Note: the PDK is modified. The flow below ran on ASAP7 with modified .lib files, in which the cells' delays, pin capacitances and power were randomly rescaled. The results are therefore not those of the original ASAP7. The other PDK files (.lef, .gds, wire RC) are unchanged.

--- config.mk ---
export PLATFORM = asap7
export DESIGN_NAME = if_pc_control
export DESIGN_NICKNAME = d
export VERILOG_FILES = /design/src/rtl/if_pc_control.sv
export SDC_FILE = /design/constraint.sdc
export NUM_CORES = 1
export LEC_CHECK = 0
export ABC_CLOCK_PERIOD_IN_PS = 260
export BUFFER_PORTS_ARGS = -buffer_cell BUFx2_ASAP7_75t_R
export CAP_MARGIN = 15
export CORE_UTILIZATION = 45
export CORNER = TC
export DETAILED_ROUTE_END_ITERATION = 6
export MAX_ROUTING_LAYER = M5
export PLACE_DENSITY_LB_ADDON = 0.15
export SLEW_MARGIN = 10
export SYNTH_ARGS = -nofsm -noshare
export SYNTH_HDL_FRONTEND = slang
export SYNTH_SLANG_ARGS = --single-unit
export TC_NLDM_LIB_FILES = /design/modified/asap7sc7p5t_AO_RVT_TT_nldm_211120.lib /design/modified/asap7sc7p5t_INVBUF_RVT_TT_nldm_220122.lib /design/modified/asap7sc7p5t_OA_RVT_TT_nldm_211120.lib /design/modified/asap7sc7p5t_SIMPLE_RVT_TT_nldm_211120.lib /design/modified/asap7sc7p5t_SEQ_RVT_TT_nldm_220123.lib
--- constraint.sdc ---
# times in ps, capacitances in fF
create_clock -name i_clock -period 260 [get_ports i_clock]
set_clock_uncertainty 15 [all_clocks]
set_input_delay 52 -clock i_clock [delete_from_list [all_inputs] [get_ports i_clock]]
set_output_delay 52 -clock i_clock [all_outputs]
set_load 5 [all_outputs]
--- src/rtl/if_pc_control.sv ---
// IF-stage program-counter controller: PC register, next-PC selection and fetch sequencing.
// Optional single-step mode is enabled by defining IF_PC_STEP_EN.
module if_pc_control #(
    parameter int          NB_PC      = 32,
    parameter int          IMEM_DEPTH = 256,
    parameter logic [31:0] HALT_WORD  = 32'hFFFF_FFFF
) (
    input  logic             i_clock,
    input  logic             i_reset,
    input  logic             i_start,
    input  logic             i_mode,
    input  logic             i_step,
    input  logic             i_stall,
    input  logic             i_branch_taken,
    input  logic [NB_PC-1:0] i_branch_target,
    input  logic             i_jump,
    input  logic [NB_PC-1:0] i_jump_target,
    input  logic [31:0]      i_instruction,
    output logic [NB_PC-1:0] o_PC,
    output logic             o_advance,
    output logic             o_halted,
    output logic [1:0]       o_state,
    output logic [31:0]      o_cycle_count
);

    localparam int AW = $clog2(IMEM_DEPTH);

    typedef enum logic [1:0] {
        S_IDLE   = 2'd0,
        S_RUN    = 2'd1,
        S_STEP   = 2'd2,
        S_HALTED = 2'd3
    } state_t;

    state_t          state_q;
    logic [AW-1:0]   pc_q, pc_d;
    logic [31:0]     cnt_q, cnt_d;
    logic            halted_q;
    logic            armed_q;
    logic            advance;
    logic            hit_halt;

`ifdef IF_PC_STEP_EN
    assign advance = !i_reset && ((state_q == S_RUN) || ((state_q == S_STEP) && i_step));
    logic unused_bits;
    assign unused_bits = ^{i_branch_target[NB_PC-1:AW], i_jump_target[NB_PC-1:AW]};
`else
    assign advance = !i_reset && (state_q == S_RUN);
    logic unused_bits;
    assign unused_bits = ^{i_branch_target[NB_PC-1:AW], i_jump_target[NB_PC-1:AW],
                           i_mode, i_step};
`endif

    // Next PC: jump > branch > stall > halt word > increment; a taken jump/branch squashes the halt word.
    always_comb begin
        pc_d     = pc_q;
        hit_halt = 1'b0;
        if (advance) begin
            if (i_jump)
                pc_d = i_jump_target[AW-1:0];
            else if (i_branch_taken)
                pc_d = i_branch_target[AW-1:0];
            else if (i_stall)
                pc_d = pc_q;
            else if (i_instruction == HALT_WORD)
                hit_halt = 1'b1;
            else
                pc_d = pc_q + AW'(1);
        end
    end

    assign cnt_d = (advance && (cnt_q != 32'hFFFF_FFFF)) ? cnt_q + 32'd1 : cnt_q;

    // armed_q blocks a start request sampled on the first edge after reset release.
    always_ff @(posedge i_clock or posedge i_reset) begin
        if (i_reset) begin
            state_q  <= S_IDLE;
            pc_q     <= '0;
            cnt_q    <= '0;
            halted_q <= 1'b0;
            armed_q  <= 1'b0;
        end else begin
            armed_q <= 1'b1;
            pc_q    <= pc_d;
            cnt_q   <= cnt_d;
            case (state_q)
                S_IDLE: begin
                    if (i_start && armed_q) begin
`ifdef IF_PC_STEP_EN
                        state_q <= i_mode ? S_STEP : S_RUN;
`else
                        state_q <= S_RUN;
`endif
                    end
                end
                S_RUN, S_STEP: begin
                    if (hit_halt) begin
                        state_q  <= S_HALTED;
                        halted_q <= 1'b1;
                    end
                end
                default: state_q <= S_HALTED;
            endcase
        end
    end

    assign o_PC          = NB_PC'(pc_q);
    assign o_advance     = advance;
    assign o_halted      = halted_q;
    assign o_state       = state_q;
    assign o_cycle_count = cnt_q;

endmodule

--- asap7_excerpts/config.mk ---
# Some lines of asap7/config.mk
# A value set with ?= is a default, which the design's own settings replace.
export DONT_USE_CELLS          = *x1p*_ASAP7* *xp*_ASAP7*
export DONT_USE_CELLS          += SDF* ICG*
export PLACE_DENSITY ?= 0.60
export MIN_ROUTING_LAYER       ?= M2
export MIN_CLK_ROUTING_LAYER   ?= M4
export MAX_ROUTING_LAYER       ?= M7
--- asap7_excerpts/tech.lef ---
# Some lines of asap7/lef/asap7_tech_1x_201209.lef
LAYER M2
  TYPE ROUTING ;
  DIRECTION HORIZONTAL ;
  WIDTH 0.018 ;
  PITCH 0.045 0.036 ;
END M2
LAYER M3
  TYPE ROUTING ;
  DIRECTION VERTICAL ;
  PITCH 0.036 ;
  WIDTH 0.018 ;
END M3
LAYER M4
  TYPE ROUTING ;
  DIRECTION HORIZONTAL ;
  PITCH 0.048 ;
  WIDTH 0.024 ;
END M4
LAYER M5
  TYPE ROUTING ;
  DIRECTION VERTICAL ;
  PITCH 0.048 ;
  WIDTH 0.024 ;
END M5
LAYER M6
  TYPE ROUTING ;
  DIRECTION HORIZONTAL ;
  PITCH 0.064 ;
  WIDTH 0.032 ;
END M6
LAYER M7
  TYPE ROUTING ;
  DIRECTION VERTICAL ;
  PITCH 0.064 ;
  WIDTH 0.032 ;
  TYPE ROUTING ;
  DIRECTION VERTICAL ;
END M7
# Some lines of asap7/lef/asap7sc7p5t_28_R_1x_220121a.lef
SITE asap7sc7p5t
  CLASS CORE ;
  SIZE 0.054 BY 0.270 ;
END asap7sc7p5t
--- asap7_excerpts/setRC.tcl ---
# Some lines of asap7/setRC.tcl
# Resistance in kohm and capacitance in fF, per um of wire. Final timing uses extracted values instead.
set_layer_rc -layer M2 -resistance 4.62311E-02 -capacitance 1.84542E-01
set_layer_rc -layer M3 -resistance 3.63251E-02 -capacitance 1.53955E-01
set_layer_rc -layer M4 -resistance 2.03083E-02 -capacitance 1.89434E-01
set_layer_rc -layer M5 -resistance 1.93005E-02 -capacitance 1.71593E-01
set_layer_rc -layer M6 -resistance 1.18619E-02 -capacitance 1.76146E-01
set_layer_rc -layer M7 -resistance 1.25311E-02 -capacitance 1.47030E-01
set_wire_rc -signal -resistance 3.23151E-02 -capacitance 1.73323E-01
set_wire_rc -clock -resistance 5.13971E-02 -capacitance 1.44549E-01
--- asap7_excerpts/modified/cells.lib ---
/* modified .lib: these are not the original PDK's values */
/* Excerpt of the modified library that the flow read. It holds, for a selection of cell families,
   the type with the most total area after synthesis of the first run. It also covers part of the
   worst setup path after synthesis of the first run. Delay tables are given for some arcs of that
   path, cut to the rows and columns near its slews and loads. Where several tables fit an arc's
   edges, the slowest sets its delay; tables that set no delay on this path are left out. The other
   tables are samples, cut to their first index points. All files have the units and conditions of
   the first. Other cells, attributes and tables are omitted. */
/* /design/modified/asap7sc7p5t_AO_RVT_TT_nldm_211120.lib (modified) */
library (asap7sc7p5t_AO_RVT_TT_nldm_211120) {
  delay_model : table_lookup;
  capacitive_load_unit (1,ff);
  leakage_power_unit : "1pW";
  time_unit : "1ps";
  voltage_unit : "1V";
  nom_voltage : 0.7;
  lu_table_template (delay_template_7x7_x1) {
    variable_1 : input_net_transition;
    variable_2 : total_output_net_capacitance;
  }
  cell (AO221x1_ASAP7_75t_R) {
    area : 0.1458;
    leakage_power () {
      value : 69.642;
    }
    pin (Y) {
      direction : output;
      function : "(A1 * A2) + (B1 * B2) + (C)";
      max_capacitance : 46.08;
      timing () {
        related_pin : "A2";
        timing_sense : positive_unate;
        timing_type : combinational;
        when : "(A1 * !B1 * !B2 * !C)";
        cell_rise (delay_template_7x7_x1) {
          index_1 ("5, 10, 20");
          index_2 ("0.72, 1.44, 2.88");
          values ( \
            "14.0871, 16.0718, 19.5487", \
            "14.7227, 16.7178, 20.1877", \
            "15.9441, 17.9418, 21.4145" \
          );
        }
      }
    }
    pin (A1) {
      direction : input;
      capacitance : 0.36809;
      rise_capacitance : 0.362638;
      fall_capacitance : 0.36809;
    }
    pin (A2) {
      direction : input;
      capacitance : 0.341333;
      rise_capacitance : 0.339606;
      fall_capacitance : 0.341333;
    }
    pin (B1) {
      direction : input;
      capacitance : 0.403912;
      rise_capacitance : 0.403763;
      fall_capacitance : 0.403912;
    }
    pin (B2) {
      direction : input;
      capacitance : 0.378264;
      rise_capacitance : 0.378264;
      fall_capacitance : 0.373936;
    }
    pin (C) {
      direction : input;
      capacitance : 0.375693;
      rise_capacitance : 0.370697;
      fall_capacitance : 0.375693;
    }
  }
  cell (AO22x1_ASAP7_75t_R) {
    area : 0.13122;
    pin (Y) {
      direction : output;
      function : "(A1 * A2) + (B1 * B2)";
      max_capacitance : 46.08;
      timing () {
        related_pin : "B1";
        timing_sense : positive_unate;
        timing_type : combinational;
        when : "(!A1 * A2 * B2)";
        cell_rise (delay_template_7x7_x1) {
          index_1 ("5, 10, 20");
          index_2 ("0.72, 1.44");
          values ( \
            "11.0473, 13.002", \
            "11.6524, 13.5986", \
            "12.8474, 14.792" \
          );
        }
      }
    }
    pin (A1) {
      direction : input;
      capacitance : 0.291163;
      rise_capacitance : 0.291163;
      fall_capacitance : 0.290734;
    }
    pin (A2) {
      direction : input;
      capacitance : 0.318689;
      rise_capacitance : 0.315322;
      fall_capacitance : 0.318689;
    }
    pin (B1) {
      direction : input;
      capacitance : 0.309607;
      rise_capacitance : 0.309607;
      fall_capacitance : 0.305439;
    }
    pin (B2) {
      direction : input;
      capacitance : 0.330285;
      rise_capacitance : 0.330285;
      fall_capacitance : 0.330126;
    }
  }
}
/* /design/modified/asap7sc7p5t_INVBUF_RVT_TT_nldm_220122.lib (modified) */
library (asap7sc7p5t_INVBUF_RVT_TT_nldm_211120) {
  lu_table_template (delay_template_7x7_x1) {
    variable_1 : input_net_transition;
    variable_2 : total_output_net_capacitance;
  }
  power_lut_template (power_template_7x7_x1) {
    variable_1 : input_transition_time;
    variable_2 : total_output_net_capacitance;
  }
  cell (BUFx2_ASAP7_75t_R) {
    area : 0.0729;
    leakage_power () {
      value : 92.7697;
    }
    pin (Y) {
      direction : output;
      function : "A";
      max_capacitance : 92.16;
      timing () {
        related_pin : "A";
        timing_sense : positive_unate;
        timing_type : combinational;
        cell_rise (delay_template_7x7_x1) {
          index_1 ("5, 10, 20");
          index_2 ("1.44, 2.88, 5.76");
          values ( \
            "12.3402, 14.7562, 19.1099", \
            "13.6355, 16.0008, 20.4342", \
            "15.9895, 18.3708, 22.7053" \
          );
        }
      }
      internal_power () {
        related_pin : "A";
        rise_power (power_template_7x7_x1) {
          index_1 ("5, 10, 20");
          index_2 ("1.44, 2.88, 5.76");
          values ( \
            "0.147724, 0.154788, 0.161168", \
            "0.144626, 0.151104, 0.158328", \
            "0.138177, 0.142312, 0.146951" \
          );
        }
      }
    }
    pin (A) {
      direction : input;
      capacitance : 0.464823;
      rise_capacitance : 0.464823;
      fall_capacitance : 0.46478;
    }
  }
  cell (INVx1_ASAP7_75t_R) {
    area : 0.04374;
    leakage_power () {
      value : 33.2532;
    }
    pin (Y) {
      direction : output;
      function : "!A";
      max_capacitance : 46.08;
      timing () {
        related_pin : "A";
        timing_sense : negative_unate;
        timing_type : combinational;
        cell_rise (delay_template_7x7_x1) {
          index_1 ("5, 10, 20");
          index_2 ("0.72, 1.44");
          values ( \
            "4.76593, 6.79046", \
            "6.00256, 8.01497", \
            "7.99931, 10.5353" \
          );
        }
      }
    }
    pin (A) {
      direction : input;
      capacitance : 0.502142;
      rise_capacitance : 0.502142;
      fall_capacitance : 0.501914;
    }
  }
}
/* /design/modified/asap7sc7p5t_OA_RVT_TT_nldm_211120.lib (modified) */
library (asap7sc7p5t_OA_RVT_TT_nldm_211120) {
  lu_table_template (delay_template_7x7_x1) {
    variable_1 : input_net_transition;
    variable_2 : total_output_net_capacitance;
  }
  cell (OAI21x1_ASAP7_75t_R) {
    area : 0.11664;
    leakage_power () {
      value : 134.482;
    }
    pin (Y) {
      direction : output;
      function : "(!A1 * !A2) + (!B)";
      max_capacitance : 46.08;
      timing () {
        related_pin : "A1";
        timing_sense : negative_unate;
        timing_type : combinational;
        cell_rise (delay_template_7x7_x1) {
          index_1 ("5, 10");
          index_2 ("0.72, 1.44");
          values ( \
            "8.47191, 10.8087", \
            "9.71585, 12.0761" \
          );
        }
      }
    }
    pin (A1) {
      direction : input;
      capacitance : 1.09015;
      rise_capacitance : 1.09015;
      fall_capacitance : 1.07511;
    }
    pin (A2) {
      direction : input;
      capacitance : 0.933447;
      rise_capacitance : 0.933447;
      fall_capacitance : 0.933374;
    }
    pin (B) {
      direction : input;
      capacitance : 1.22568;
      rise_capacitance : 1.22358;
      fall_capacitance : 1.22568;
    }
  }
}
/* /design/modified/asap7sc7p5t_SIMPLE_RVT_TT_nldm_211120.lib (modified) */
library (asap7sc7p5t_SIMPLE_RVT_TT_nldm_211120) {
  lu_table_template (delay_template_7x7_x1) {
    variable_1 : input_net_transition;
    variable_2 : total_output_net_capacitance;
  }
  power_lut_template (power_template_7x7_x1) {
    variable_1 : input_transition_time;
    variable_2 : total_output_net_capacitance;
  }
  cell (AND2x2_ASAP7_75t_R) {
    area : 0.08748;
    leakage_power () {
      value : 121.327;
    }
    pin (Y) {
      direction : output;
      function : "(A * B)";
      max_capacitance : 92.16;
    }
    pin (A) {
      direction : input;
      capacitance : 0.391494;
      rise_capacitance : 0.391494;
      fall_capacitance : 0.380783;
    }
    pin (B) {
      direction : input;
      capacitance : 0.426321;
      rise_capacitance : 0.42608;
      fall_capacitance : 0.426321;
    }
  }
  cell (AND4x1_ASAP7_75t_R) {
    area : 0.10206;
    pin (Y) {
      direction : output;
      function : "(A * B * C * D)";
      max_capacitance : 46.08;
      timing () {
        related_pin : "D";
        timing_sense : positive_unate;
        timing_type : combinational;
        cell_rise (delay_template_7x7_x1) {
          index_1 ("5, 10");
          index_2 ("0.72, 1.44, 2.88");
          values ( \
            "23.6709, 26.9992, 32.5883", \
            "24.3975, 27.7255, 33.3103" \
          );
        }
      }
    }
    pin (A) {
      direction : input;
      capacitance : 0.481642;
      rise_capacitance : 0.480705;
      fall_capacitance : 0.481642;
    }
    pin (B) {
      direction : input;
      capacitance : 0.447542;
      rise_capacitance : 0.447542;
      fall_capacitance : 0.438347;
    }
    pin (C) {
      direction : input;
      capacitance : 0.444936;
      rise_capacitance : 0.444936;
      fall_capacitance : 0.434233;
    }
    pin (D) {
      direction : input;
      capacitance : 0.459901;
      rise_capacitance : 0.459901;
      fall_capacitance : 0.44939;
    }
  }
  cell (AND5x1_ASAP7_75t_R) {
    area : 0.11664;
    pin (Y) {
      direction : output;
      function : "(A * B * C * D * E)";
      max_capacitance : 368.64;
      timing () {
        related_pin : "E";
        timing_sense : positive_unate;
        timing_type : combinational;
        cell_rise (delay_template_7x7_x1) {
          index_1 ("5, 10, 20");
          index_2 ("5.76, 11.52, 23.04");
          values ( \
            "48.5108, 67.3508, 103.886", \
            "49.2935, 68.1277, 104.666", \
            "50.5667, 69.3946, 105.926" \
          );
        }
      }
    }
    pin (A) {
      direction : input;
      capacitance : 0.417518;
      rise_capacitance : 0.41597;
      fall_capacitance : 0.417518;
    }
    pin (B) {
      direction : input;
      capacitance : 0.378806;
      rise_capacitance : 0.378806;
      fall_capacitance : 0.370154;
    }
    pin (C) {
      direction : input;
      capacitance : 0.378055;
      rise_capacitance : 0.378055;
      fall_capacitance : 0.368458;
    }
    pin (D) {
      direction : input;
      capacitance : 0.37922;
      rise_capacitance : 0.37922;
      fall_capacitance : 0.368766;
    }
    pin (E) {
      direction : input;
      capacitance : 0.409069;
      rise_capacitance : 0.409069;
      fall_capacitance : 0.397803;
    }
  }
  cell (NAND2x1_ASAP7_75t_R) {
    area : 0.08748;
    leakage_power () {
      value : 93.0602;
    }
    pin (Y) {
      direction : output;
      function : "(!A) + (!B)";
      max_capacitance : 46.08;
      timing () {
        related_pin : "A";
        timing_sense : negative_unate;
        timing_type : combinational;
        cell_rise (delay_template_7x7_x1) {
          index_1 ("5, 10, 20");
          index_2 ("0.72, 1.44, 2.88");
          values ( \
            "9.44316, 12.1406, 17.4017", \
            "11.0042, 13.7901, 19.0337", \
            "14.3331, 17.0666, 22.3752" \
          );
        }
      }
    }
    pin (A) {
      direction : input;
      capacitance : 1.03969;
      rise_capacitance : 1.03969;
      fall_capacitance : 1.00167;
    }
    pin (B) {
      direction : input;
      capacitance : 1.03985;
      rise_capacitance : 1.03829;
      fall_capacitance : 1.03985;
    }
  }
  cell (NOR3x1_ASAP7_75t_R) {
    area : 0.16038;
    leakage_power () {
      value : 70.2645;
    }
    pin (Y) {
      direction : output;
      function : "(!A * !B * !C)";
      max_capacitance : 46.08;
      timing () {
        related_pin : "A";
        timing_sense : negative_unate;
        timing_type : combinational;
        cell_rise (delay_template_7x7_x1) {
          index_1 ("5, 10");
          index_2 ("0.72, 1.44, 2.88");
          values ( \
            "4.94821, 6.56159, 9.69554", \
            "5.67545, 7.33358, 10.4442" \
          );
        }
      }
    }
    pin (A) {
      direction : input;
      capacitance : 1.23689;
      rise_capacitance : 1.23689;
      fall_capacitance : 1.23399;
    }
    pin (B) {
      direction : input;
      capacitance : 1.20152;
      rise_capacitance : 1.15335;
      fall_capacitance : 1.20152;
    }
    pin (C) {
      direction : input;
      capacitance : 1.16109;
      rise_capacitance : 1.10784;
      fall_capacitance : 1.16109;
    }
  }
  cell (OR3x1_ASAP7_75t_R) {
    area : 0.08748;
    leakage_power () {
      value : 82.9807;
    }
    pin (Y) {
      direction : output;
      function : "(A) + (B) + (C)";
      max_capacitance : 46.08;
      timing () {
        related_pin : "A";
        timing_sense : positive_unate;
        timing_type : combinational;
        cell_rise (delay_template_7x7_x1) {
          index_1 ("5, 10");
          index_2 ("0.72, 1.44");
          values ( \
            "7.31759, 9.00075", \
            "8.23922, 9.9192" \
          );
        }
      }
    }
    pin (A) {
      direction : input;
      capacitance : 0.443632;
      rise_capacitance : 0.443632;
      fall_capacitance : 0.442059;
    }
    pin (B) {
      direction : input;
      capacitance : 0.414797;
      rise_capacitance : 0.406307;
      fall_capacitance : 0.414797;
    }
    pin (C) {
      direction : input;
      capacitance : 0.415011;
      rise_capacitance : 0.40573;
      fall_capacitance : 0.415011;
    }
  }
  cell (TIEHIx1_ASAP7_75t_R) {
    area : 0.04374;
    leakage_power () {
      value : 0.491026;
    }
    pin (H) {
      direction : output;
      function : "1";
    }
  }
  cell (XNOR2x2_ASAP7_75t_R) {
    area : 0.16038;
    leakage_power () {
      value : 113.538;
    }
    pin (Y) {
      direction : output;
      function : "(A * B) + (!A * !B)";
      max_capacitance : 92.16;
      timing () {
        related_pin : "A";
        timing_sense : positive_unate;
        timing_type : combinational;
        when : "B";
        cell_rise (delay_template_7x7_x1) {
          index_1 ("5, 10");
          index_2 ("1.44, 2.88");
          values ( \
            "18.0987, 21.1532", \
            "19.053, 22.107" \
          );
        }
      }
      internal_power () {
        related_pin : "B";
        when : "!A";
        rise_power (power_template_7x7_x1) {
          index_1 ("5, 10, 20");
          index_2 ("1.44, 2.88");
          values ( \
            "0.563145, 0.572158", \
            "0.558592, 0.567232", \
            "0.551887, 0.560527" \
          );
        }
      }
    }
    pin (A) {
      direction : input;
      capacitance : 0.972655;
      rise_capacitance : 0.968393;
      fall_capacitance : 0.972655;
    }
    pin (B) {
      direction : input;
      capacitance : 0.940348;
      rise_capacitance : 0.940348;
      fall_capacitance : 0.83577;
    }
  }
}
/* /design/modified/asap7sc7p5t_SEQ_RVT_TT_nldm_220123.lib (modified) */
library (asap7sc7p5t_SEQ_RVT_TT_nldm_220123) {
  lu_table_template (delay_template_7x7) {
    variable_1 : input_net_transition;
    variable_2 : total_output_net_capacitance;
  }
  power_lut_template (passive_power_template_7x1) {
    variable_1 : input_transition_time;
  }
  cell (DFFASRHQNx1_ASAP7_75t_R) {
    area : 0.37908;
    leakage_power () {
      value : 265.471;
    }
    pin (QN) {
      direction : output;
      function : "IQN";
      max_capacitance : 46.08;
      timing () {
        related_pin : "CLK";
        timing_sense : non_unate;
        timing_type : rising_edge;
        cell_rise (delay_template_7x7) {
          index_1 ("5, 10");
          index_2 ("0.72, 1.44, 2.88");
          values ( \
            "28.7202, 31.6247, 36.4009", \
            "29.686, 32.5895, 37.369" \
          );
        }
      }
    }
    pin (CLK) {
      direction : input;
      capacitance : 0.342545;
      rise_capacitance : 0.342545;
      fall_capacitance : 0.341211;
      internal_power () {
        when : "(!D * !RESETN * !SETN * !QN)";
        rise_power (passive_power_template_7x1) {
          index_1 ("5, 10");
          values ( \
            "0.325757, 0.322212" \
          );
        }
      }
    }
    pin (D) {
      direction : input;
      capacitance : 0.415642;
      rise_capacitance : 0.415642;
      fall_capacitance : 0.413479;
    }
    pin (RESETN) {
      direction : input;
      capacitance : 0.547445;
      rise_capacitance : 0.547445;
      fall_capacitance : 0.54562;
    }
    pin (SETN) {
      direction : input;
      capacitance : 0.798793;
      rise_capacitance : 0.797158;
      fall_capacitance : 0.798793;
    }
    ff (IQN,IQNN) {
      clear : "!SETN";
      clocked_on : "CLK";
      next_state : "!D";
      preset : "!RESETN";
    }
  }
}
The following results are with the modified .lib, not the original.
# --- The excerpt's cells in the synthesized netlist of the first run ---
synth_cells_by_type:
  columns: ["cell_type", "n", "total_area_um2"]
  rows:
  - ["DFFASRHQNx1", 44, 16.680]
  - ["XNOR2x2", 25, 4.010]
  - ["BUFx2", 33, 2.406]
  - ["INVx1", 48, 2.100]
  - ["OR3x1", 18, 1.575]
  - ["AO221x1", 9, 1.312]
  - ["OAI21x1", 10, 1.166]
  - ["AND2x2", 9, 0.787]
  - ["AND4x1", 5, 0.510]
  - ["NOR3x1", 3, 0.481]
  - ["AND5x1", 4, 0.467]
  - ["NAND2x1", 3, 0.262]
  - ["AO22x1", 1, 0.131]
  - ["TIEHIx1", 1, 0.044]
  - ["other types (18)", 74, 8.106]
  - ["all cells", 287, 40.037]

# --- Slew, load and delay along the worst setup path after synthesis of the first run ---
# Ideal clock, no wire load.
synth_launch:
  kind: "input to register"
  port_arrival_ps: 52.0
synth_path_arcs:
  columns: ["cell_type", "arc", "edge_in_out", "input_slew_ps", "load_fF", "arc_delay_ps", "out_arrival_ps"]
  rows:
  - ["AND4x1", "D to Y", "rise to rise", 0.0, 0.41, 21.5, 73.5]
  - ["AND5x1", "E to Y", "rise to rise", 9.6, 0.41, 31.7, 105.2]
  - ["AND5x1", "E to Y", "rise to rise", 11.3, 0.80, 33.3, 138.5]
  - ["BUFx2", "A to Y", "rise to rise", 14.0, 5.15, 20.4, 158.9]
  - ["AO221x1", "A2 to Y", "rise to rise", 19.0, 0.31, 14.7, 173.6]
  - ["AO22x1", "B1 to Y", "rise to rise", 5.5, 0.46, 10.4, 184.0]
  - ["BUFx2", "A to Y", "rise to rise", 5.9, 0.42, 10.9, 194.9]
synth_capture:
  t_arrival_ps: 194.9
  required_ps: 234.9
  slack_ps: 40.0

The following results are with the modified .lib, not the original.
==> results.py, run 1 <==
metrics = {
    "final_layout": {
        "drive_gt1_frac": 0.376,
        "nets": 527,
        "fin_util": 0.580,
        "area_delta_synth_final_pct": 24.9,
        "final_area_um2": 50.0,
        "antenna_cells": 0,
    },
    "drt": {
        "drc_errors": 0,
        "routed_via_density": 6.04,
        "avgRoutedWirePerCell_um": 1.65,
        "dr.pass1.iters": 3,
        "drt-initial-drc-count": 79,
        "num_vias": 2966,
        "wirelength_um": 809,
        "ant_nets": 0,
    },
    "yosys": {
        "async_reset_ff_frac": 1.00,
        "synth-seq-cells": 44,
        "syn_inst": 287,
        "syn_area_per_cell_um2": 0.140,
        "synth_cell_type_count": 32,
        "yosys_warnings": 1,
        "netlist_area_um2": 40.0,
        "seq_area_frac_synth": 0.417,
        "synth_ff_type": "DFFASRHQNx1",
    },
    "timing": {
        "setup_viol": 0,
        "fmax_mhz": 4600,
        "layout_min_cycle_time_ps": 217,
        "tightestPinTransition_ps": 93.0,
        "worst_slack_ps": 42.8,
        "drv_slew": 0,
        "grt_setup_unrepaired": "false",
        "finalCritPeriodShare": 0.835,
        "slew-limit-headroom": 0.709,
        "fin_setup_tns_ps": 0,
        "finalHoldViolCount": 0,
    },
    "critical_path": {
        "path_delay_family": "simple AND/OR/NAND/NOR gates",
        "cpMostUsedCell": "OR5x1",
        "critPathBufInv": 0,
        "crit_type": "reg2reg",
        "start_kind": "register",
        "timing.rr.start": "o_cycle_count[0]$_DFFE_PP0P_",
        "cpMaxStageDelayCell": "DFFASRHQNx1",
        "rrSetupSlack_ps": 43,
        "crit_cells": 5,
        "cp_cell_sequence": "OR5x1 > OR3x1 > OR4x1 > OR5x1 > OAI21x1",
        "rr_endpoint": "o_cycle_count[31]$_DFFE_PP0P_",
        "end_kind": "register",
        "cp-startpoint": "o_cycle_count[0]$_DFFE_PP0P_",
        "worstPathMaxFanout": 10,
        "rr_worst_depth": 5,
        "required_ps": 271,
        "crit_path_end": "o_cycle_count[31]$_DFFE_PP0P_",
        "arrival_ps": 228,
        "max_stage_delay_ps": 43,
    },
    "global_routing": {
        "grt_pass1_vias": 2924,
        "use_m3": 0.145,
        "use_m4": 0.0313,
        "grt_max_degree": 27,
        "use_m2": 0.164,
        "track_usage": 0.0976,
        "grt.busiest_layer": "M2",
        "gr-total-overflow": 0,
        "grt_pass1_wl_mm": 1.31,
    },
    "run": {
        "maxCapViolCount": 0,
    },
    "die": {
        "die_w_um": 11.4,
        "dieArea_um2": 131,
        "initial_utilization": 0.464,
        "rows": 34,
        "boundaryPins": 172,
        "fp.coreArea_um2": 86.3,
        "fp.dieH_um": 11.4,
    },
    "place": {
        "port_buffers": 97,
        "gp_congestion": 0.610,
        "dp_slack_ps": 17.5,
        "hpwl_um": 647,
        "postPlaceCellArea_um2": 49.4,
    },
    "power_and_ir_drop": {
        "irDropWorstVdd_mv": 2.26,
        "p_per_area_nw_per_um2": 7730,
        "leakage_nw": 23.6,
    },
    "worst_hold_path": {
        "hp-class": "reg2reg",
        "hp-start": "armed_q$_DFF_PP0_",
    },
    "clock_network": {
        "clock-sinks": 44,
        "clk_latency_ps": 35,
        "cts_made_buffers": 5,
        "postCtsSetupBuffers": 0,
        "cts_tree": "done",
        "ctsResizeCount": 0,
        "path_clk_slew_ps": 22,
        "cts_hold_buf": 0,
        "h-tree-depth": 2,
        "cts_root_buf": "BUFx2",
        "clk_path_buf_depth": 2,
    },
    "status": {
        "outcome": "complete, no violations",
    },
}
-- per-stage QoR --
stage | cells | power [W] | hold slack (ps)
2_1_floorplan | 354 | 0.000293 | 14.5
3_3_place_gp | 484 | 0.000314 | 15.1
3_5_place_dp | 484 | 0.000315 | 16.0
4_1_cts | 491 | 0.000389 | 12.9
5_1_grt | 491 | 0.000399 | 12.7
6_report | 491 | 0.000387 | 12.4
-- how the worst min path moves through the flow --
stage,endpoint,depth (start not counted),slack (ps)
2_1_floorplan,o_state[0]$_DFFE_PP0P_,1,14
5_1_grt,o_state[0]$_DFFE_PP0P_,1,13
3_5_place_dp,o_state[0]$_DFFE_PP0P_,1,16
3_3_place_gp,o_state[0]$_DFFE_PP0P_,1,15
6_report,o_state[0]$_DFFE_PP0P_,1,12
4_1_cts,o_state[0]$_DFFE_PP0P_,1,13
-- registers in the layout (all words and copies together) (netlist names) --
signal,cells
pc_q,8
armed_q,1
o_state,2
o_cycle_count,32
o_halted,1
-- layout make-up --
type / count / area, um^2
clock buffers: 7 / 0.583
fillers: 498 / 36.3
inverters: 48 / 2.10
multi-input cells: 157 / 18.4
flip-flops and latches: 44 / 16.7
well taps: 68 / 1.98
tie cells: 69 / 3.02
repair buffers: 98 / 7.22
-- where the power goes --
part	internal [W]	switching [W]
Combinational	0.0000395	0.0000557
Clock	0.0000287	0.0000487
Sequential	0.000204	0.0000101
-- synth_stat cells (7+ instances only) --
| library cell | number | area share |
|---|---|---|
| INVx1 | 48 | 0.052 |
| DFFASRHQNx1 | 44 | 0.42 |
| BUFx2 | 33 | 0.060 |
| XNOR2x2 | 25 | 0.10 |
| OR3x1 | 18 | 0.039 |
| OR4x1 | 13 | 0.033 |
| OR5x1 | 13 | 0.038 |
| OAI21x1 | 10 | 0.029 |
| AND2x2 | 9 | 0.020 |
| AO221x1 | 9 | 0.033 |
| AO21x1 | 8 | 0.017 |
| OR2x2 | 8 | 0.017 |
| OA21x2 | 7 | 0.018 |
-- cell families (layout without fill, tap and decap cells) --
kind of cell           after synthesis  after routing  share of synthesized area
AND/OR/NAND/NOR                     86             86                      0.212
flip-flops                          44             44                      0.417
XOR/XNOR                            29             29                      0.117
AO/OA/AOI/OAI                       42             42                      0.130
other                                2             69                    0.00218
buffers and inverters               84            153                      0.121
-- metal layers --
metal | up-vias | part of all wire | wire [um]
M1 | 1152 | - | -
M2 | 1552 | 0.38 | 307
M3 | 212 | 0.46 | 373
M4 | 50 | 0.11 | 87
M5 | 0 | 0.049 | 40
M6 | 0 | 0 | 0
M7 | - | 0 | 0
-- layout by cell type, fill, tap and decap left out, drive strengths merged --
cell type and instances:
INV 48, TIELO 24, AOI21 2, NOR3 3, AND3 5, XNOR2 28
NAND2 3, OR4 13, OR5 13, XOR2 1, DFFASRHQN 44, TIEHI 45
AND4 5, OAI21 10, OA211 1, OR2 8, AND5 4, AO211 2
AO22 1, OA21 7, AO221 9, AND2 9, AO31 1, AO21 8
NOR2 5, AOI22 1, OR3 18, BUF 105
No activity file was read; power rests on OpenSTA's default activity.
==> run 2, diff against run 1 <==
ABC_CLOCK_PERIOD_IN_PS = 180   (was 260)
CORE_UTILIZATION = 42   (was 45)
clock period = 180 ps   (was 260 ps; I/O delays follow)
The following results are with the modified .lib, not the original.
==> run 2 against run 1 <==
Compared with the run above: clock power up 77%; routed wire length increased by 7.2%; fmax increased by 21%; final area increased by 8.6%; critical path depth up 1; non-clock buffer count grew 42; worst setup slack lost 43 ps; sequential share of layout area is 2.7 points lower; clock-buffer cell count did not move; global-route usage up 0.38 points; critical endpoint is now o_cycle_count[19]$_DFFE_PP0P_.
==> results.py, run 2 (synthesis gave the netlist of run 1 again) <==
metrics = {
    "drt": {
        "num_vias": 3152,
        "routed_via_density": 5.88,
        "dr.pass1.iters": 4,
        "avgRoutedWirePerCell_um": 1.62,
        "drt-m2-wl_um": 316,
        "drc_errors": 0,
        "wirelength_um": 867,
        "wl_m3_um": 415,
        "drt-initial-drc-count": 76,
        "ant_nets": 0,
        "wl_m4_um": 86,
    },
    "critical_path": {
        "start_kind": "register",
        "arrival_ps": 197,
        "required_ps": 197,
        "worstPathMaxFanout": 8,
        "crit_type": "reg2reg",
        "end_kind": "register",
    },
    "final_layout": {
        "largest_register_ff_count": 32,
        "seqCellArea_um2": 16.7,
        "nFillCells": 534,
        "fin_util": 0.591,
        "area_delta_synth_final_pct": 35.7,
        "drive_gt1_frac": 0.442,
        "final_cell_mix": "BUFx2, INVx1, TIEHIx1",
        "final_area_um2": 54.3,
        "final_common_cell": "BUFx2",
        "antenna_cells": 0,
        "nets": 569,
        "multi_input_area_um2": 18.6,
    },
    "power_and_ir_drop": {
        "p_per_area_nw_per_um2": 10900,
        "power_w": 0.000593,
        "irDropWorstVdd_mv": 4.05,
        "leakage_nw": 28.9,
    },
    "place": {
        "postPlaceCellArea_um2": 52.8,
        "port_buffers": 97,
        "hpwl_um": 709,
        "gp_congestion": 0.593,
    },
    "timing": {
        "drv_slew": 0,
        "finalCritPeriodShare": 1.00,
        "layout_min_cycle_time_ps": 180,
        "tightestPinTransition_ps": 77.6,
        "finalHoldViolCount": 0,
        "slew-limit-headroom": 0.758,
        "grt_setup_unrepaired": "true",
        "setup_viol": 0,
        "fmax_mhz": 5560,
    },
    "die": {
        "die_w_um": 11.8,
        "initial_utilization": 0.436,
        "dieArea_um2": 138,
        "boundaryPins": 172,
        "fp.coreArea_um2": 91.9,
        "rows": 35,
        "fp.dieH_um": 11.8,
    },
    "global_routing": {
        "gr-total-overflow": 0,
        "grt_pass1_wl_mm": 1.41,
        "grt_pass1_vias": 3128,
        "grt_max_degree": 45,
        "track_usage": 0.101,
    },
    "clock_network": {
        "clk_path_buf_depth": 2,
        "clock-sinks": 44,
        "cts_root_buf": "BUFx2",
        "cts_made_buffers": 5,
        "clk_latency_ps": 36,
        "cts_tree": "done",
        "h-tree-depth": 2,
        "path_clk_slew_ps": 27,
    },
    "worst_hold_path": {
        "hp-class": "in2reg",
    },
    "run": {
        "maxCapViolCount": 0,
    },
    "status": {
        "outcome": "complete, no violations",
    },
}
[run 2: area by class of cell]
type / count / share of cell area
inverters: 48 / 0.0389
clock buffers: 7 / 0.0132
repair buffers: 140 / 0.204
multi-input cells: 157 / 0.343
tie cells: 69 / 0.0556
flip-flops and latches: 44 / 0.307
clock inverters: 1 / 0.00134
well taps: 70 / 0.0376
[run 2: where the power goes]
part / total [W] / switching [W] / internal, W
Sequential: 0.000304 / 0.0000102 / 0.000294
Combinational: 0.000152 / 0.0000870 / 0.0000652
Clock: 0.000137 / 0.0000782 / 0.0000585
[run 2: layer usage]
metal  track usage  vias up  part of all wire
M1               -     1236                 -
M2           0.164     1684              0.36
M3           0.157      180              0.48
M4          0.0330       52             0.099
M5          0.0275        0             0.057
M6               -        0                 0
M7               -        -                 0
[run 2: path summary, 6_finish.rpt]
path,from,end,slack [ps],cells after the start
hold / removal,i_jump_target[6],pc_q[6]$_DFFE_PP0P_,1,4
setup reg to reg,o_cycle_count[1]$_DFFE_PP0P_,o_cycle_count[19]$_DFFE_PP0P_,0.007,6
min in group asynchronous,i_reset,o_cycle_count[14]$_DFFE_PP0P_,16,3
hold reg to reg,armed_q$_DFF_PP0_,o_state[0]$_DFFE_PP0P_,16,1
setup / recovery,o_cycle_count[1]$_DFFE_PP0P_,o_cycle_count[19]$_DFFE_PP0P_,0.007,6
max in group asynchronous,i_reset,o_cycle_count[1]$_DFFE_PP0P_,113,3
[run 2: timing repair]
action,CTS,global route
setup buffers,2,3
endpoints found under the setup margin,9,10
pin swaps,4,7
hold buffers,0,1
hold endpoints to repair,0,1
resized for setup,3,2
[run 2: stage by stage]
| stage | hold WS (ps) | std cells | TNS [ps] | setup WS, ps |
|---|---|---|---|---|
| after floorplan | 14.5 | 354 | -240 | -24.6 |
| after global placement | 14.6 | 522 | -195 | -24.0 |
| after detailed placement | 16.6 | 522 | -198 | -24.1 |
| after CTS | 0.868 | 532 | -1.16 | -0.612 |
| after global routing | 0.0921 | 536 | -17.9 | -3.43 |
| final | 1.23 | 536 | 0 | 0.00733 |
[run 2: critical path: stages, from the launching register on]
cell and delay (ps):
DFFASRHQNx1 34, OR5x1 30, OR3x1 20, BUFx3 16
OR5x1 27, NOR2x1 6, XNOR2x2 26
==> run 3, diff against run 2 <==
CELL_PAD_IN_SITES_DETAIL_PLACEMENT = 1   (was unset)
CELL_PAD_IN_SITES_GLOBAL_PLACEMENT = 2   (was unset)
CORE_ASPECT_RATIO = 1.2   (was unset)
CORE_UTILIZATION = 25   (was 42)
The following results are with the modified .lib, not the original.
==> run 3 against run 2 <==
Compared with the run above: register-to-register slack barely moved; final area rose by 0.67%; power rose by 2.5%; critical path depth did not move; global-route usage fell by 2.8 points; sequential cell count did not move; sequential power barely moved; die area rose by 55%; largest power group unchanged; clock power rose by 9%; combinational power barely moved; non-clock buffer count fell by 6.
==> results.py, run 3 (synthesis gave the netlist of run 1 again) <==
metrics = {
    "drt": {
        "routed_via_density": 5.50,
        "top_layer": "M5",
        "drt-initial-drc-count": 49,
        "avgRoutedWirePerCell_um": 1.72,
        "dr.pass1.iters": 4,
        "wl_m4_um": 104,
        "wirelength_um": 966,
        "ant_nets": 0,
        "wl_m3_um": 449,
        "drt-m2-wl_um": 356,
        "num_vias": 3085,
        "drc_errors": 0,
    },
    "critical_path": {
        "cpMaxStageDelayCell": "DFFASRHQNx1",
        "cpMostUsedCell": "OR4x1",
        "max_stage_delay_ps": 34,
        "required_ps": 200,
        "crit_type": "reg2reg",
        "timing.rr.start": "o_cycle_count[8]$_DFFE_PP0P_",
        "crit_path_end": "o_cycle_count[21]$_DFFE_PP0P_",
        "rr_endpoint": "o_cycle_count[21]$_DFFE_PP0P_",
        "rr_worst_depth": 6,
        "path_delay_family": "simple AND/OR/NAND/NOR gates",
        "crit_cells": 6,
        "rrSetupSlack_ps": 0.7,
        "start_kind": "register",
        "arrival_ps": 200,
        "worstPathMaxFanout": 6,
        "cp-startpoint": "o_cycle_count[8]$_DFFE_PP0P_",
        "critPathBufInv": 1,
        "cp_cell_sequence": "OR4x1 > OR3x1 > OR4x1 > BUFx3 > NOR2x1 > XNOR2x2",
        "end_kind": "register",
    },
    "power_and_ir_drop": {
        "sequentialPowerShare": 0.503,
        "intPower_w": 0.000436,
        "leakage_nw": 28.0,
        "irDropWorstVdd_mv": 2.72,
        "p_comb_frac": 0.252,
        "p_switching_w": 0.000172,
        "p_clk_frac": 0.245,
        "swShare": 0.283,
        "p_per_area_nw_per_um2": 11100,
    },
    "global_routing": {
        "gr-total-overflow": 0,
        "grt_pass1_wl_mm": 1.53,
        "grt_pass1_vias": 3194,
        "track_usage": 0.0737,
        "grt_max_degree": 45,
    },
    "clock_network": {
        "clock-sinks": 44,
        "path_clk_slew_ps": 15,
        "clk_path_buf_depth": 2,
        "cts_tree": "done",
        "clk_latency_ps": 39,
        "cts_root_buf": "BUFx4",
        "cts_made_buffers": 5,
        "h-tree-depth": 2,
    },
    "timing": {
        "fmax_mhz": 5580,
        "layout_min_cycle_time_ps": 179,
        "slew-limit-headroom": 0.681,
        "hold_ws_ps": 1.75,
        "drv_slew": 0,
        "grt_setup_unrepaired": "true",
        "tightestPinTransition_ps": 102,
        "fin_setup_tns_ps": 0,
        "setup_viol": 0,
        "finalHoldViolCount": 0,
        "finalCritPeriodShare": 0.996,
    },
    "place": {
        "port_buffers": 97,
        "gp_congestion": 0.586,
        "hpwl_um": 799,
    },
    "worst_hold_path": {
        "hp-class": "in2reg",
        "hold_depth": 3,
    },
    "final_layout": {
        "area_delta_synth_final_pct": 36.6,
        "antenna_cells": 0,
        "largest_register_ff_count": 32,
        "final_cell_mix": "BUFx2, INVx1, TIEHIx1",
        "nFillCells": 1001,
        "drive_gt1_frac": 0.434,
        "nets": 563,
        "final_common_cell": "BUFx2",
    },
    "die": {
        "fp.coreArea_um2": 158,
        "dieArea_um2": 215,
        "boundaryPins": 172,
        "initial_utilization": 0.253,
        "fp.dieH_um": 15.9,
        "die_w_um": 13.6,
        "rows": 51,
    },
    "run": {
        "maxCapViolCount": 0,
    },
    "status": {
        "outcome": "complete, no violations",
    },
}
## run 3: worst min path at each step
stage,to,from,slack [ps]
2_1_floorplan,o_state[0]$_DFFE_PP0P_,armed_q$_DFF_PP0_,14
3_3_place_gp,o_state[0]$_DFFE_PP0P_,armed_q$_DFF_PP0_,15
3_5_place_dp,o_state[0]$_DFFE_PP0P_,armed_q$_DFF_PP0_,15
4_1_cts,o_state[0]$_DFFE_PP0P_,i_start,0.1
5_1_grt,o_state[0]$_DFFE_PP0P_,i_start,0.2
6_report,o_state[0]$_DFFE_PP0P_,i_start,2
## run 3: layout make-up
class	instances	area (um^2)	share of cell area
tap	102	2.97	0.0544
clock buffer	7	0.860	0.0157
timing repair buffer	134	10.4	0.191
sequential	44	16.7	0.305
multi-input combinational	157	18.6	0.340
tie	69	3.02	0.0552
inverter	48	2.11	0.0387
## run 3: through the flow
step	total power (W)	area (um^2)	worst slack (ps)	util	cells
floorplan	0.000424	43.2	-24.6	-	354
global route	0.000634	54.7	-5.41	0.345	561
detailed placement	0.000466	53.6	-23.0	0.338	553
CTS	0.000618	54.7	-3.40	0.345	561
global placement	0.000465	53.6	-23.0	0.338	553
finish	0.000608	54.7	0.669	0.345	561
## run 3: repair_timing
| action | in CTS | in global routing |
|---|---|---|
| hold endpoints to repair | 1 | 0 |
| setup buffers | 0 | 0 |
| pin swaps | 4 | 7 |
| hold buffers | 1 | 0 |
| setup endpoints to repair | 16 | 11 |
| gates resized for setup | 2 | 1 |
## run 3: tightest hold or removal path: cells and delay by family
kind            cells  cell delay [ps]
buf+inv             1               11
simple gates        1                8
compound gates      1                7
## run 3: layer usage
layer | track usage | up-vias
M3 | 0.110 | 174
M2 | 0.111 | 1634
M7 | - | -
M6 | - | 0
M4 | 0.0322 | 54
M1 | - | 1223
M5 | 0.0246 | 0
## run 3: power groups by stage
stage	Sequential [W]	Combinational (W)	Clock, W
global placement	0.000312	0.000153	0
CTS	0.000306	0.000154	0.000157
finish	0.000306	0.000153	0.000149
detailed placement	0.000312	0.000154	0
floorplan	0.000314	0.000109	0
global route	0.000307	0.000162	0.000165
